### config.mk
export PLATFORM = ihp-sg13g2
export DESIGN_NAME = instruction_fetch_unit
export DESIGN_NICKNAME = d
export VERILOG_FILES = /design/src/rtl/instruction_fetch_unit.sv
export SDC_FILE = /design/constraint.sdc
export NUM_CORES = 1
export LEC_CHECK = 0
export ABC_AREA = 1
export BUFFER_PORTS_ARGS = -buffer_cell sg13g2_buf_2
export CORE_UTILIZATION = 30
export DETAILED_ROUTE_END_ITERATION = 10
export PLACE_DENSITY = 0.52
export REMOVE_ABC_BUFFERS = 1
export SYNTH_ARGS = -nofsm -noshare
export SYNTH_HDL_FRONTEND = slang
export SYNTH_SLANG_ARGS = --single-unit
### constraint.sdc
create_clock -name i_clk -period 2 [get_ports i_clk]
set_input_delay 0.2 -clock i_clk [delete_from_list [all_inputs] [get_ports i_clk]]
set_output_delay 0.2 -clock i_clk [all_outputs]
set_load 0.01 [all_outputs]
### src/rtl/instruction_fetch_unit.sv
// Fetch stage: holds the PC, fetches one word per instruction over req/ack
// and presents the decoded fields until execute retires the instruction.
module instruction_fetch_unit #(
  parameter logic [31:0] RESET_PC = 32'h0000_0000,
  parameter int          TIMEOUT  = 16
) (
  input  logic        i_clk,
  input  logic        i_rst,
  output logic        o_imem_req,
  output logic [31:0] o_imem_addr,
  input  logic        i_imem_ack,
  input  logic [31:0] i_imem_rdata,
  output logic        o_instr_valid,
  output logic [31:0] o_instr,
  output logic [3:0]  o_cond,
  output logic [1:0]  o_op,
  output logic [5:0]  o_funct,
  output logic [3:0]  o_rn,
  output logic [3:0]  o_rd,
  output logic [31:0] o_pc_plus8,
  input  logic        i_exec_done,
  input  logic        i_pc_src,
  input  logic [31:0] i_pc_target,
  output logic        o_fetch_err,
  output logic [1:0]  o_err_code
);

  typedef enum logic [1:0] {
    S_IDLE,
    S_REQ,
    S_ISSUE,
    S_ERR
  } state_t;

  state_t      r_state;
  state_t      w_next;
  logic [31:0] r_pc;
  logic [31:0] r_instr;
  logic [7:0]  r_cnt;
  logic [1:0]  r_err_code;
  logic        w_timeout;
  logic        w_bad_tgt;

  assign w_timeout = (r_cnt == 8'(TIMEOUT - 1));
  assign w_bad_tgt = (i_pc_target[1:0] != 2'b00);

  always_comb begin
    w_next = r_state;
    unique case (r_state)
      S_IDLE:  w_next = S_REQ;
      S_REQ: begin
        if (i_imem_ack)     w_next = S_ISSUE;
        else if (w_timeout) w_next = S_ERR;
      end
      S_ISSUE: begin
        if (i_exec_done) begin
          if (i_pc_src && w_bad_tgt) w_next = S_ERR;
          else                       w_next = S_REQ;
        end
      end
      S_ERR:   w_next = S_ERR;
      default: w_next = S_IDLE;
    endcase
  end

  always_ff @(posedge i_clk or posedge i_rst) begin
    if (i_rst) r_state <= S_IDLE;
    else       r_state <= w_next;
  end

  // Counter is cleared on every path into REQ.
  always_ff @(posedge i_clk or posedge i_rst) begin
    if (i_rst) begin
      r_pc       <= RESET_PC;
      r_instr    <= 32'h0;
      r_cnt      <= 8'h0;
      r_err_code <= 2'b00;
    end else begin
      unique case (r_state)
        S_IDLE: r_cnt <= 8'h0;
        S_REQ: begin
          if (i_imem_ack)     r_instr    <= i_imem_rdata;
          else if (w_timeout) r_err_code <= 2'b01;
          else                r_cnt      <= r_cnt + 8'h1;
        end
        S_ISSUE: begin
          if (i_exec_done) begin
            if (!i_pc_src) begin
              r_pc  <= r_pc + 32'd4;
              r_cnt <= 8'h0;
            end else if (!w_bad_tgt) begin
              r_pc  <= i_pc_target;
              r_cnt <= 8'h0;
            end else begin
              r_err_code <= 2'b10;
            end
          end
        end
        default: ;
      endcase
    end
  end

  assign o_imem_req    = (r_state == S_REQ);
  assign o_imem_addr   = r_pc;
  assign o_instr_valid = (r_state == S_ISSUE);
  assign o_fetch_err   = (r_state == S_ERR);
  assign o_err_code    = r_err_code;
  assign o_instr       = r_instr;
  assign o_cond        = r_instr[31:28];
  assign o_op          = r_instr[27:26];
  assign o_funct       = r_instr[25:20];
  assign o_rn          = r_instr[19:16];
  assign o_rd          = r_instr[15:12];
  assign o_pc_plus8    = r_pc + 32'd8;

endmodule

* Word-level counts from Yosys, hierarchy flattened
Cells that the tools add are included.
** Operators by class
- Add/sub/neg operators :: 3
- Equal/unequal tests :: 13
- Muxes and demuxes :: 19
- Reductions and logical operators :: 10
** Operators with widths (number)
- 32-bit 2-to-1 mux :: 2
- 8-bit 2-to-1 mux :: 5
- 32-bit by 3-bit adder with 32-bit output, second input constant :: 1
- 32-bit by 4-bit adder with 32-bit output, second input constant :: 1
- 8-bit one-hot mux with 3 select lines :: 1
- 2-bit 2-to-1 mux :: 9
- 8-bit by 1-bit adder with 8-bit output, second input constant :: 1
- 8-bit by 4-bit == test with 1-bit output, second input constant :: 1
- 2-bit by 1-bit inequality test with 1-bit output, second input constant :: 4
- 2-bit one-hot mux with 4 select lines :: 1
- 2-bit inequality test, second input constant :: 3
- 6-bit AND reduction :: 1
- 5-bit AND reduction :: 1
- 2-bit == test, second input constant :: 2
- 2-bit one-hot mux with 2 select lines :: 1
- 2-bit AND reduction :: 2
- 2-bit nonzero test :: 2
- 3-bit by 1-bit inequality test with 1-bit output, second input constant :: 1
- 3-bit inequality test, second input constant :: 1
- 3-bit AND reduction :: 1
- 3-bit nonzero test :: 1
- 2-bit by 1-bit == test with 1-bit output, second input constant :: 1
- 2-bit logical NOT :: 1
- 1-bit logical AND :: 1
** Word-level totals
- Register bits after elaboration :: 76
- Bits of input ports :: 69
- Output and inout bits :: 121
- Word-level logic and storage cells :: 50

* Logic depth before layout (Yosys ltp)
Gate-level depths: netlist (run 1).
- Word-level depth :: 5
- Gate-level depth with buffers :: 11
- Gate-level depth less buffers :: 11

* Worst setup path after synthesis (run 1)
OpenSTA, ideal clock, no wires.
- Kind :: reg-to-output
- Start :: register r_pc[4] (netlist: o_imem_addr[4])
- End :: output port o_pc_plus8[31]
- Data arrival time :: 1.123 ns
- Required time :: 1.800 ns
- Path slack :: 0.677 ns
- Stages on the path, launching flop included :: 9
- Cells stage by stage :: dfrbpq_1 nand3_1 nor2_2 nand2_2 buf_8 nor2_2 nand2b_1 nor2b_1 xnor2_1
** Between the ends
- Cells in the longest elaborated chain, start to end :: 1
** RTL lines
- from (decl) :: RTL line 37 : logic [31:0] r_pc;
- from (signal assigned) :: RTL line 89 : r_pc <= r_pc + 32'd4;
- from (signal assigned) :: RTL line 92 : r_pc <= i_pc_target;
- 32-bit by 4-bit adder with 32-bit output :: RTL line 115 : assign o_pc_plus8 = r_pc + 32'd8;
- to (decl) :: RTL line 20 : output logic [31:0] o_pc_plus8,
No other way between the ends.

* Final worst setup path (run 1)
- Start :: register r_pc[16] (netlist: o_imem_addr[16])
- End :: output port o_pc_plus8[29]
Same word-level chain as after synthesis.

==> results of run 1 <==
cells in the mapped netlist (4+ instances only):
master	count	share of area [%]
buf_4	4	0.76
dfrbpq_1	76	49
buf_1	34	3.2
nand2_1	80	7.6
o21ai_1	30	3.6
xor2_1	4	0.76
inv_1	53	3.8
nand4_1	5	0.71
nor2b_1	15	1.8
and2_1	5	0.59
nor3_1	9	1.1
nand2b_1	8	0.95
a221oi_1	9	1.7
nor2_2	7	1.0
a22oi_1	10	1.4
nand3_1	25	3.0
a21oi_1	18	2.1
mux2_1	32	7.6
xnor2_1	19	3.6
nor2_1	42	4.0
buf_2	4	0.48
state kept, by name, indices dropped and copies added, names as in the netlist:
name	cells
r_cnt	8
o_instr	32
o_imem_addr	32
o_err_code	2
r_state	2
timing repair:
item / in CTS / in global routing
gates resized for setup: 0 / 0
endpoints found under the hold margin: 0 / 0
setup buffers: 0 / 9
setup endpoints to repair: 0 / 12
cells by family after synthesis:
logic type,count (synthesis),share of synthesized area (%)
AOI/OAI and AO/OA,69,9.17
and+or+nand+nor,201,21.5
xor gates and xnor gates,23,4.37
muxes,32,7.61
buffers and inverters,96,8.56
DFF,76,48.8
power groups by stage:
stage / clock, mW / combinational, mW / sequential (mW)
after floorplan: 0 / 0.985 / 3.49
after global placement: 0 / 2.40 / 3.39
after detailed placement: 0 / 2.39 / 3.42
after CTS: 1.75 / 2.40 / 3.40
after global routing: 1.81 / 2.60 / 3.47
final: 1.72 / 2.35 / 3.39
cell type report:
type	count	area, µm²	area share (%)
Clock buffer	17	749	7.44
Clock inverter	4	21.8	0.216
Inverter	53	288	2.87
Multi-Input combinational cell	325	3260	32.3
Sequential cell	76	3720	37.0
Timing Repair Buffer	232	2030	20.1
worst max-delay path by stage:
stage	from	to	slack, ps
finish	o_imem_addr[16]$_DFFE_PP0P_	o_pc_plus8[29]	140
detailed placement	o_imem_addr[3]$_DFFE_PP0P_	o_pc_plus8[19]	410
global route	o_imem_addr[3]$_DFFE_PP0P_	o_pc_plus8[19]	-2
global placement	o_imem_addr[16]$_DFFE_PP0P_	o_pc_plus8[29]	480
floorplan	i_rst	o_err_code[0]$_DFFE_PP0P_	270
CTS	o_imem_addr[4]$_DFFE_PP0P_	o_pc_plus8[19]	80
worst max-delay path: cells and delay by family, from the launching register on:
kind | cells | cell delay, ps
buf+inv | 2 | 170
simple gates | 5 | 930
flops | 1 | 260
metal layers:
| metal | global-route usage [%] | up-vias |
|---|---|---|
| Metal1 | - | 2077 |
| Metal2 | 19.1 | 1806 |
| Metal3 | 12.1 | 32 |
| Metal4 | 0 | 3 |
| Metal5 | 0 | - |
stage by stage:
| step | util [%] | instance area, µm² | power, mW |
|---|---|---|---|
| after floorplan | - | 7270 | 4.47 |
| after global placement | 37.5 | 9230 | 5.79 |
| after detailed placement | 37.5 | 9230 | 5.80 |
| after CTS | 40.6 | 10000 | 7.55 |
| after global routing | 40.9 | 10100 | 7.88 |
| final | 40.9 | 10100 | 7.46 |
placed cells by master (no fill, tap or decap), types with 2 or more instances in the layout:
cell      count
dfrbpq_1     76
a221oi_1      9
xor2_1        4
o21ai_1      30
nand2b_1      8
nor2_1       42
buf_16       16
a22oi_1      10
mux2_1       32
xnor2_1      19
nand4_1       5
and2_1        5
nor2_2        7
nand2_1      80
a21o_1        2
nor3_1        9
nand2b_2      2
nand2_2       2
nand3_1      25
buf_2       190
a21oi_1      18
nor2b_1      15
buf_1        42
inv_1        57
==> impl_metrics.env, run 1 <==
export IMPL_cp_start_kind="flip-flop"
export IMPL_reg2reg_depth=9
export IMPL_worstHoldStart="i_pc_target[5]"
export IMPL_p_int_mw=5.32
export IMPL_globalplace_congestion=0.599
export IMPL_dr_total_vias=3918
export IMPL_port_buffers=189
export IMPL_whs_ps=84.7
export IMPL_dr_max_layer_used="Metal5"
export IMPL_grt_max_degree=17
export IMPL_start_util_pct=31.0
export IMPL_wire_per_inst_um=30.3
export IMPL_path_clk_slew_ps=30
export IMPL_drtIter0Drc=158
export IMPL_worst_setup_path_end_kind="primary output"
export IMPL_path_cells="nand3_1 -> nor2_1 -> inv_1 -> nor2_1 -> nand4_1 -> and2_1 -> buf_2"
export IMPL_area_growth_pct=31.9
export IMPL_cts_buffers=17
export IMPL_root_buffer="buf_8"
export IMPL_row_count=41
export IMPL_timing_rr_start="r_state[1]$_DFFE_PP0P_"
export IMPL_dp_cells=677
export IMPL_maxSlewViolCount=0
export IMPL_grt_pass1_vias=4207
export IMPL_synth_area_um2=7630
export IMPL_cts_max_level=4
export IMPL_dieArea_um2=37800
export IMPL_synth_area_per_cell_um2=15.4
export IMPL_postSynthCellCount=497
export IMPL_coreArea_um2=24600
export IMPL_synth_seq_cells=76
export IMPL_viasPerCell=5.54
export IMPL_fp_dieH_um=195
export IMPL_violations="max-fanout violations"
export IMPL_cts_tree="done"
export IMPL_ys_seq_area_share_pct=48.8
export IMPL_p_leak_nw=961
export IMPL_hold_viol=0
export IMPL_holdBufCountCts=0
export IMPL_nets=774
export IMPL_ir_drop_uv=19500
export IMPL_status="finished, violations left"
export IMPL_io_pins=190
export IMPL_antenna_found_initial=0
export IMPL_first_pass_iters=6
export IMPL_slew_headroom_pct=87.4
export IMPL_power_share_switching_pct=28.7
export IMPL_drive_gt1_share_pct=30.8
export IMPL_drc=0
export IMPL_clockPowerShare_pct=23.0
export IMPL_hpwl_mm=17.7
export IMPL_fin_skew_ps=7.77
export IMPL_p_switching_mw=2.14
export IMPL_hold_path_depth=3
export IMPL_hp_class="in -> reg"
export IMPL_overflow=0
export IMPL_clock_sinks=76
export IMPL_num_antenna_cells=0
export IMPL_fillers=1605
export IMPL_cp_slowest_stage_delay_ps=260
export IMPL_cts_path_max_buffers=2
export IMPL_maxCapViolations=0
export IMPL_crit_type="reg -> out"
export IMPL_crit_top_cell="nor2_1"
export IMPL_fin_cells=707
export IMPL_worstHoldEndpoint="o_imem_addr[5]$_DFFE_PP0P_"
export IMPL_r2r_end="o_imem_addr[13]$_DFFE_PP0P_"
export IMPL_combPwrFrac_pct=31.5
export IMPL_clk_latency_ps=300
export IMPL_die_w_um=195
export IMPL_period_share_pct=92.8
export IMPL_tapCellCount=0
export IMPL_timing_fmax_ghz=0.539
export IMPL_yosys_most_used_dff="dfrbpq_1"
export IMPL_drv_fanout=1
export IMPL_min_period_ps=1860
export IMPL_finalSetupTns_ps=0
export IMPL_tightest_slew_ps=315
export IMPL_setup_violations_final=0
export IMPL_ys_warn_count=1
export IMPL_routed_wl_mm=21.4
export IMPL_ys_types=26
export IMPL_dpl_worst_slack_ps=407
export IMPL_ant_nets=0
export IMPL_cpMaxStageDelayCell="dfrbpq_1"
export IMPL_worstPathRequired_ps=1800
export IMPL_fin_ws_ps=144
export IMPL_grt_pass1_wl_mm=32.1
export IMPL_seqPwrFrac_pct=45.4
export IMPL_dr_wl_metal4_um=178
export IMPL_p_per_area_nw_per_um2=741
export IMPL_r2r_slack_ps=480
export IMPL_crit_path_max_fanout=7
export IMPL_groute_usage_overall_pct=7.60
export IMPL_critPathArrivalTime_ps=1660
export IMPL_route_metal3_wl_mm=9.30
export IMPL_metal2_length_mm=11.9
(Power assumes the default switching activity.)
==> inputs of run 2 (changes only) <==
--- a/config.mk
+++ b/config.mk
@@ -7,9 +7,11 @@
 export LEC_CHECK = 0
 export ABC_AREA = 1
 export BUFFER_PORTS_ARGS = -buffer_cell sg13g2_buf_2
+export CELL_PAD_IN_SITES_DETAIL_PLACEMENT = 1
+export CELL_PAD_IN_SITES_GLOBAL_PLACEMENT = 1
 export CORE_UTILIZATION = 30
 export DETAILED_ROUTE_END_ITERATION = 10
-export PLACE_DENSITY = 0.52
+export PLACE_DENSITY = 0.66
 export REMOVE_ABC_BUFFERS = 1
 export SYNTH_ARGS = -nofsm -noshare
 export SYNTH_HDL_FRONTEND = slang
==> run 2 against run 1 <==
Against the previous run: the flow still finishes with violations (max-fanout violations); clock skew decreased by 3.0 ps; combinational power about the same; global-route usage increased by 0.15 points; first-iteration DRC count increased by 42%; clock power about the same; register-to-register slack got worse by 20 ps; wire length increased by 2.8%; via count increased by 3.4%; non-clock buffer count unchanged; clock-buffer cell count unchanged; largest cell class unchanged; largest power group unchanged.
==> impl_metrics.env, run 2 (synthesis gave the netlist of run 1 again) <==
export IMPL_status="finished, violations left"
export IMPL_violations="max-fanout violations"
export IMPL_crit_type="reg -> out"
export IMPL_dr_total_vias=4053
export IMPL_dpl_worst_slack_ps=425
export IMPL_coreArea_um2=24600
export IMPL_tapCellCount=0
export IMPL_hpwl_mm=18.1
export IMPL_root_buffer="buf_8"
export IMPL_slew_headroom_pct=85.3
export IMPL_dieArea_um2=37800
export IMPL_cts_max_level=4
export IMPL_ir_drop_uv=9910
export IMPL_clk_latency_ps=300
export IMPL_overflow=0
export IMPL_fin_skew_ps=4.72
export IMPL_num_antenna_cells=0
export IMPL_drtIter0Drc=225
export IMPL_io_pins=190
export IMPL_cp_start_kind="flip-flop"
export IMPL_p_per_area_nw_per_um2=742
export IMPL_nets=774
export IMPL_post_dp_cell_area_um2=9260
export IMPL_layout_common_cells="buf_2, nand2_1, dfrbpq_1, inv_1, nor2_1"
export IMPL_tightest_slew_ps=369
export IMPL_cts_tree="done"
export IMPL_path_clk_slew_ps=30
export IMPL_worstPathRequired_ps=1800
export IMPL_fillers=1785
export IMPL_first_pass_iters=4
export IMPL_port_buffers=189
export IMPL_setup_violations_final=0
export IMPL_finalSetupTns_ps=0
export IMPL_wire_per_inst_um=31.1
export IMPL_timing_fmax_ghz=0.545
export IMPL_area_growth_pct=32.0
export IMPL_cts_resized=0
export IMPL_viasPerCell=5.73
export IMPL_critPathArrivalTime_ps=1630
export IMPL_routed_wl_mm=22.0
export IMPL_seq_area_um2=3720
export IMPL_post_route_util_pct=40.9
export IMPL_fp_dieH_um=195
export IMPL_min_period_ps=1830
export IMPL_final_common_cell="buf_2"
export IMPL_grt_max_degree=17
export IMPL_p_leak_nw=904
export IMPL_drive_gt1_share_pct=31.1
export IMPL_fin_ws_ps=166
export IMPL_design_area_um2=10100
export IMPL_postCtsSetupBuffers=0
export IMPL_holdBufCountCts=0
export IMPL_maxCapViolations=0
export IMPL_grt_pass1_wl_mm=33.0
export IMPL_hp_class="in -> reg"
export IMPL_antenna_found_initial=0
export IMPL_row_count=41
export IMPL_grt_pass1_vias=4417
export IMPL_worst_setup_path_end_kind="primary output"
export IMPL_drv_fanout=1
export IMPL_cts_buffers=17
export IMPL_drc=0
export IMPL_ant_nets=0
export IMPL_maxSlewViolCount=0
export IMPL_cts_path_max_buffers=2
export IMPL_clock_sinks=76
export IMPL_hold_viol=0
export IMPL_globalplace_congestion=0.587
export IMPL_period_share_pct=91.7
export IMPL_crit_path_max_fanout=6
export IMPL_start_util_pct=31.0
export IMPL_groute_usage_overall_pct=7.75
export IMPL_total_power_mw=7.48
export IMPL_die_w_um=195
export IMPL_multi_input_area_um2=3260
==> run 2: per-layer routing <==
metal	vias up	wire [µm]	GRT usage, %	part of all wire [%]
Metal5	-	0	0	0
Metal4	0	341	0	1.5
Metal2	1911	12000	19.6	55
Metal3	53	9640	12.2	44
Metal1	2089	-	-	-
==> run 2: worst max-delay path, cell delays in order (launching register included) <==
cell and delay, ps:
dfrbpq_1 230, nand3_1 180, nor2_2 170, nand2_2 100, nor2_2 100, buf_1 150
nand2b_1 110, nor2b_1 80, xnor2_1 100, buf_2 100
==> run 2: worst paths after layout <==
kind | endpoint | startpoint | slack (ps) | cells after the start
setup / recovery | o_pc_plus8[31] | o_imem_addr[4]$_DFFE_PP0P_ | 170 | 9
hold / removal | o_imem_addr[2]$_DFFE_PP0P_ | i_pc_target[2] | 90 | 3
setup reg to reg | o_imem_addr[4]$_DFFE_PP0P_ | r_state[1]$_DFFE_PP0P_ | 460 | 10
hold reg to reg | r_cnt[3]$_DFFE_PP0P_ | r_cnt[3]$_DFFE_PP0P_ | 280 | 2
max in group asynchronous | o_imem_addr[22]$_DFFE_PP0P_ | i_rst | 1180 | 4
min in group asynchronous | o_instr[25]$_DFFE_PP0P_ | i_rst | 290 | 2
==> run 2: where the power goes <==
part	internal [mW]	total, mW	switching [mW]
Combinational	1.15	2.34	1.19
Sequential	2.97	3.41	0.438
Clock	1.20	1.73	0.529
==> run 2: final cells by class <==
type	count	share of cell area [%]
Clock buffer	17	7.44
Multi-Input combinational cell	325	32.3
Clock inverter	4	0.216
Inverter	53	2.86
Sequential cell	76	36.9
Timing Repair Buffer	232	20.2
==> run 2: per-stage QoR <==
stage               std cells  hold WS [ps]
floorplan                 454           260
global placement          679           273
detailed placement        679           282
CTS                       700          73.8
global route              707          65.6
finish                    707          87.6
==> inputs of run 3 (changes only) <==
--- a/config.mk
+++ b/config.mk
@@ -8,10 +8,10 @@
 export ABC_AREA = 1
 export BUFFER_PORTS_ARGS = -buffer_cell sg13g2_buf_2
 export CELL_PAD_IN_SITES_DETAIL_PLACEMENT = 1
-export CELL_PAD_IN_SITES_GLOBAL_PLACEMENT = 1
+export CELL_PAD_IN_SITES_GLOBAL_PLACEMENT = 2
 export CORE_UTILIZATION = 30
 export DETAILED_ROUTE_END_ITERATION = 10
-export PLACE_DENSITY = 0.66
+export PLACE_DENSITY = 0.8
 export REMOVE_ABC_BUFFERS = 1
 export SYNTH_ARGS = -nofsm -noshare
 export SYNTH_HDL_FRONTEND = slang
==> run 3 against run 2 <==
Against the previous run: the flow still finishes with violations (max-fanout violations); wire length down 1.2%; sequential power hardly changed; clock skew up 2.3 ps; sequential share of layout area increased by 0.18 points.
==> impl_metrics.env, run 3 (synthesis gave the netlist of run 1 again) <==
export IMPL_fin_ws_ps=153
export IMPL_wire_per_inst_um=31.0
export IMPL_holdBufCountCts=0
export IMPL_fp_dieH_um=195
export IMPL_worst_setup_path_end_kind="primary output"
export IMPL_fin_cells=701
export IMPL_ir_drop_uv=6660
export IMPL_root_buffer="buf_8"
export IMPL_ant_nets=0
export IMPL_drc=0
export IMPL_first_pass_iters=4
export IMPL_finalSetupTns_ps=0
export IMPL_num_antenna_cells=0
export IMPL_cts_buffers=17
export IMPL_grt_max_degree=17
export IMPL_globalplace_congestion=0.604
export IMPL_clk_latency_ps=300
export IMPL_viasPerCell=5.59
export IMPL_worstPathRequired_ps=1800
export IMPL_seq_area_um2=3720
export IMPL_dr_total_vias=3919
export IMPL_hpwl_mm=17.9
export IMPL_hp_class="in -> reg"
export IMPL_status="finished, violations left"
export IMPL_die_w_um=195
export IMPL_grt_pass1_wl_mm=33.3
export IMPL_total_power_mw=7.45
export IMPL_overflow=0
export IMPL_antenna_found_initial=0
export IMPL_p_leak_nw=910
export IMPL_io_pins=190
export IMPL_cts_max_level=4
export IMPL_setup_violations_final=0
export IMPL_route_metal3_wl_mm=10.4
export IMPL_drive_gt1_share_pct=31.4
export IMPL_nets=768
export IMPL_final_common_cell="buf_2"
export IMPL_dieArea_um2=37800
export IMPL_period_share_pct=92.4
export IMPL_maxCapViolations=0
export IMPL_dr_wl_metal4_um=181
export IMPL_fillers=1769
export IMPL_dp_cells=677
export IMPL_timing_fmax_ghz=0.541
export IMPL_layout_common_cells="buf_2, nand2_1, dfrbpq_1, inv_1, nor2_1"
export IMPL_coreArea_um2=24600
export IMPL_cp_start_kind="flip-flop"
export IMPL_drtIter0Drc=181
export IMPL_start_util_pct=31.0
export IMPL_violations="max-fanout violations"
export IMPL_critPathArrivalTime_ps=1650
export IMPL_fin_skew_ps=7.07
export IMPL_dpl_worst_slack_ps=325
export IMPL_slew_headroom_pct=85.3
export IMPL_area_growth_pct=31.4
export IMPL_row_count=41
export IMPL_p_per_area_nw_per_um2=743
export IMPL_port_buffers=189
export IMPL_multi_input_area_um2=3260
export IMPL_min_period_ps=1850
export IMPL_tightest_slew_ps=368
export IMPL_metal2_length_mm=11.1
export IMPL_cts_tree="done"
export IMPL_path_clk_slew_ps=30
export IMPL_crit_path_max_fanout=7
export IMPL_groute_usage_overall_pct=7.75
export IMPL_crit_type="reg -> out"
export IMPL_grt_pass1_vias=4467
export IMPL_routed_wl_mm=21.7
export IMPL_drv_fanout=1
export IMPL_maxSlewViolCount=0
export IMPL_clock_sinks=76
export IMPL_tapCellCount=0
export IMPL_hold_viol=0
export IMPL_cts_path_max_buffers=2
==> run 3: path summary, 6_finish.rpt <==
path | end | slack, ps | from | cells after the start
setup reg to reg | o_imem_addr[15]$_DFFE_PP0P_ | 430 | r_state[1]$_DFFE_PP0P_ | 9
hold reg to reg | o_imem_addr[0]$_DFFE_PP0P_ | 290 | o_imem_addr[0]$_DFFE_PP0P_ | 1
setup / recovery | o_pc_plus8[30] | 150 | o_imem_addr[3]$_DFFE_PP0P_ | 8
min in group asynchronous | o_instr[5]$_DFFE_PP0P_ | 210 | i_rst | 2
hold / removal | o_imem_addr[9]$_DFFE_PP0P_ | 80 | i_pc_target[9] | 3
max in group asynchronous | o_instr[31]$_DFFE_PP0P_ | 1180 | i_rst | 5
==> run 3: routing by layer <==
layer   track usage (%)  part of all wire (%)
Metal2             17.9                    51
Metal3             13.4                    48
Metal4            0.139                  0.83
Metal5                0                     0
==> run 3: final cells by class <==
cell class,count,area share [%]
clock buffers,17,7.47
clock inverters,4,0.217
inverters,53,2.88
multi-input cells,325,32.5
flip-flops and latches,76,37.1
repair buffers,226,19.8
==> run 3: report_power, final <==
group          switching (mW)  internal, mW  total (mW)
Clock                   0.516          1.20        1.72
Sequential              0.430          2.97        3.40
Combinational            1.19          1.14        2.33
==> run 3: metrics by stage <==
| stage | hold WS (ps) | instance area (µm²) | utilization, % |
|---|---|---|---|
| 2_1_floorplan | 260 | 7270 | - |
| 3_3_place_gp | 272 | 9230 | 37.5 |
| 3_5_place_dp | 283 | 9230 | 37.5 |
| 4_1_cts | 64.6 | 10000 | 40.7 |
| 5_1_grt | 61.8 | 10000 | 40.7 |
| 6_report | 79.6 | 10000 | 40.7 |
==> run 3: critical path: stages, from the launching register on <==
cell and delay, ps:
dfrbpq_1 230, nand3_1 180, nor2_2 120, nand2_2 130, buf_1 140, nor2_2 180, nand4_1 160, and2_1 120
buf_2 80
==> run 3: repair_timing <==
action	CTS	global route
gates resized for setup	0	1
setup endpoints to repair	2	4
setup buffers	1	2
gates cloned	0	0
pin swaps	1	1
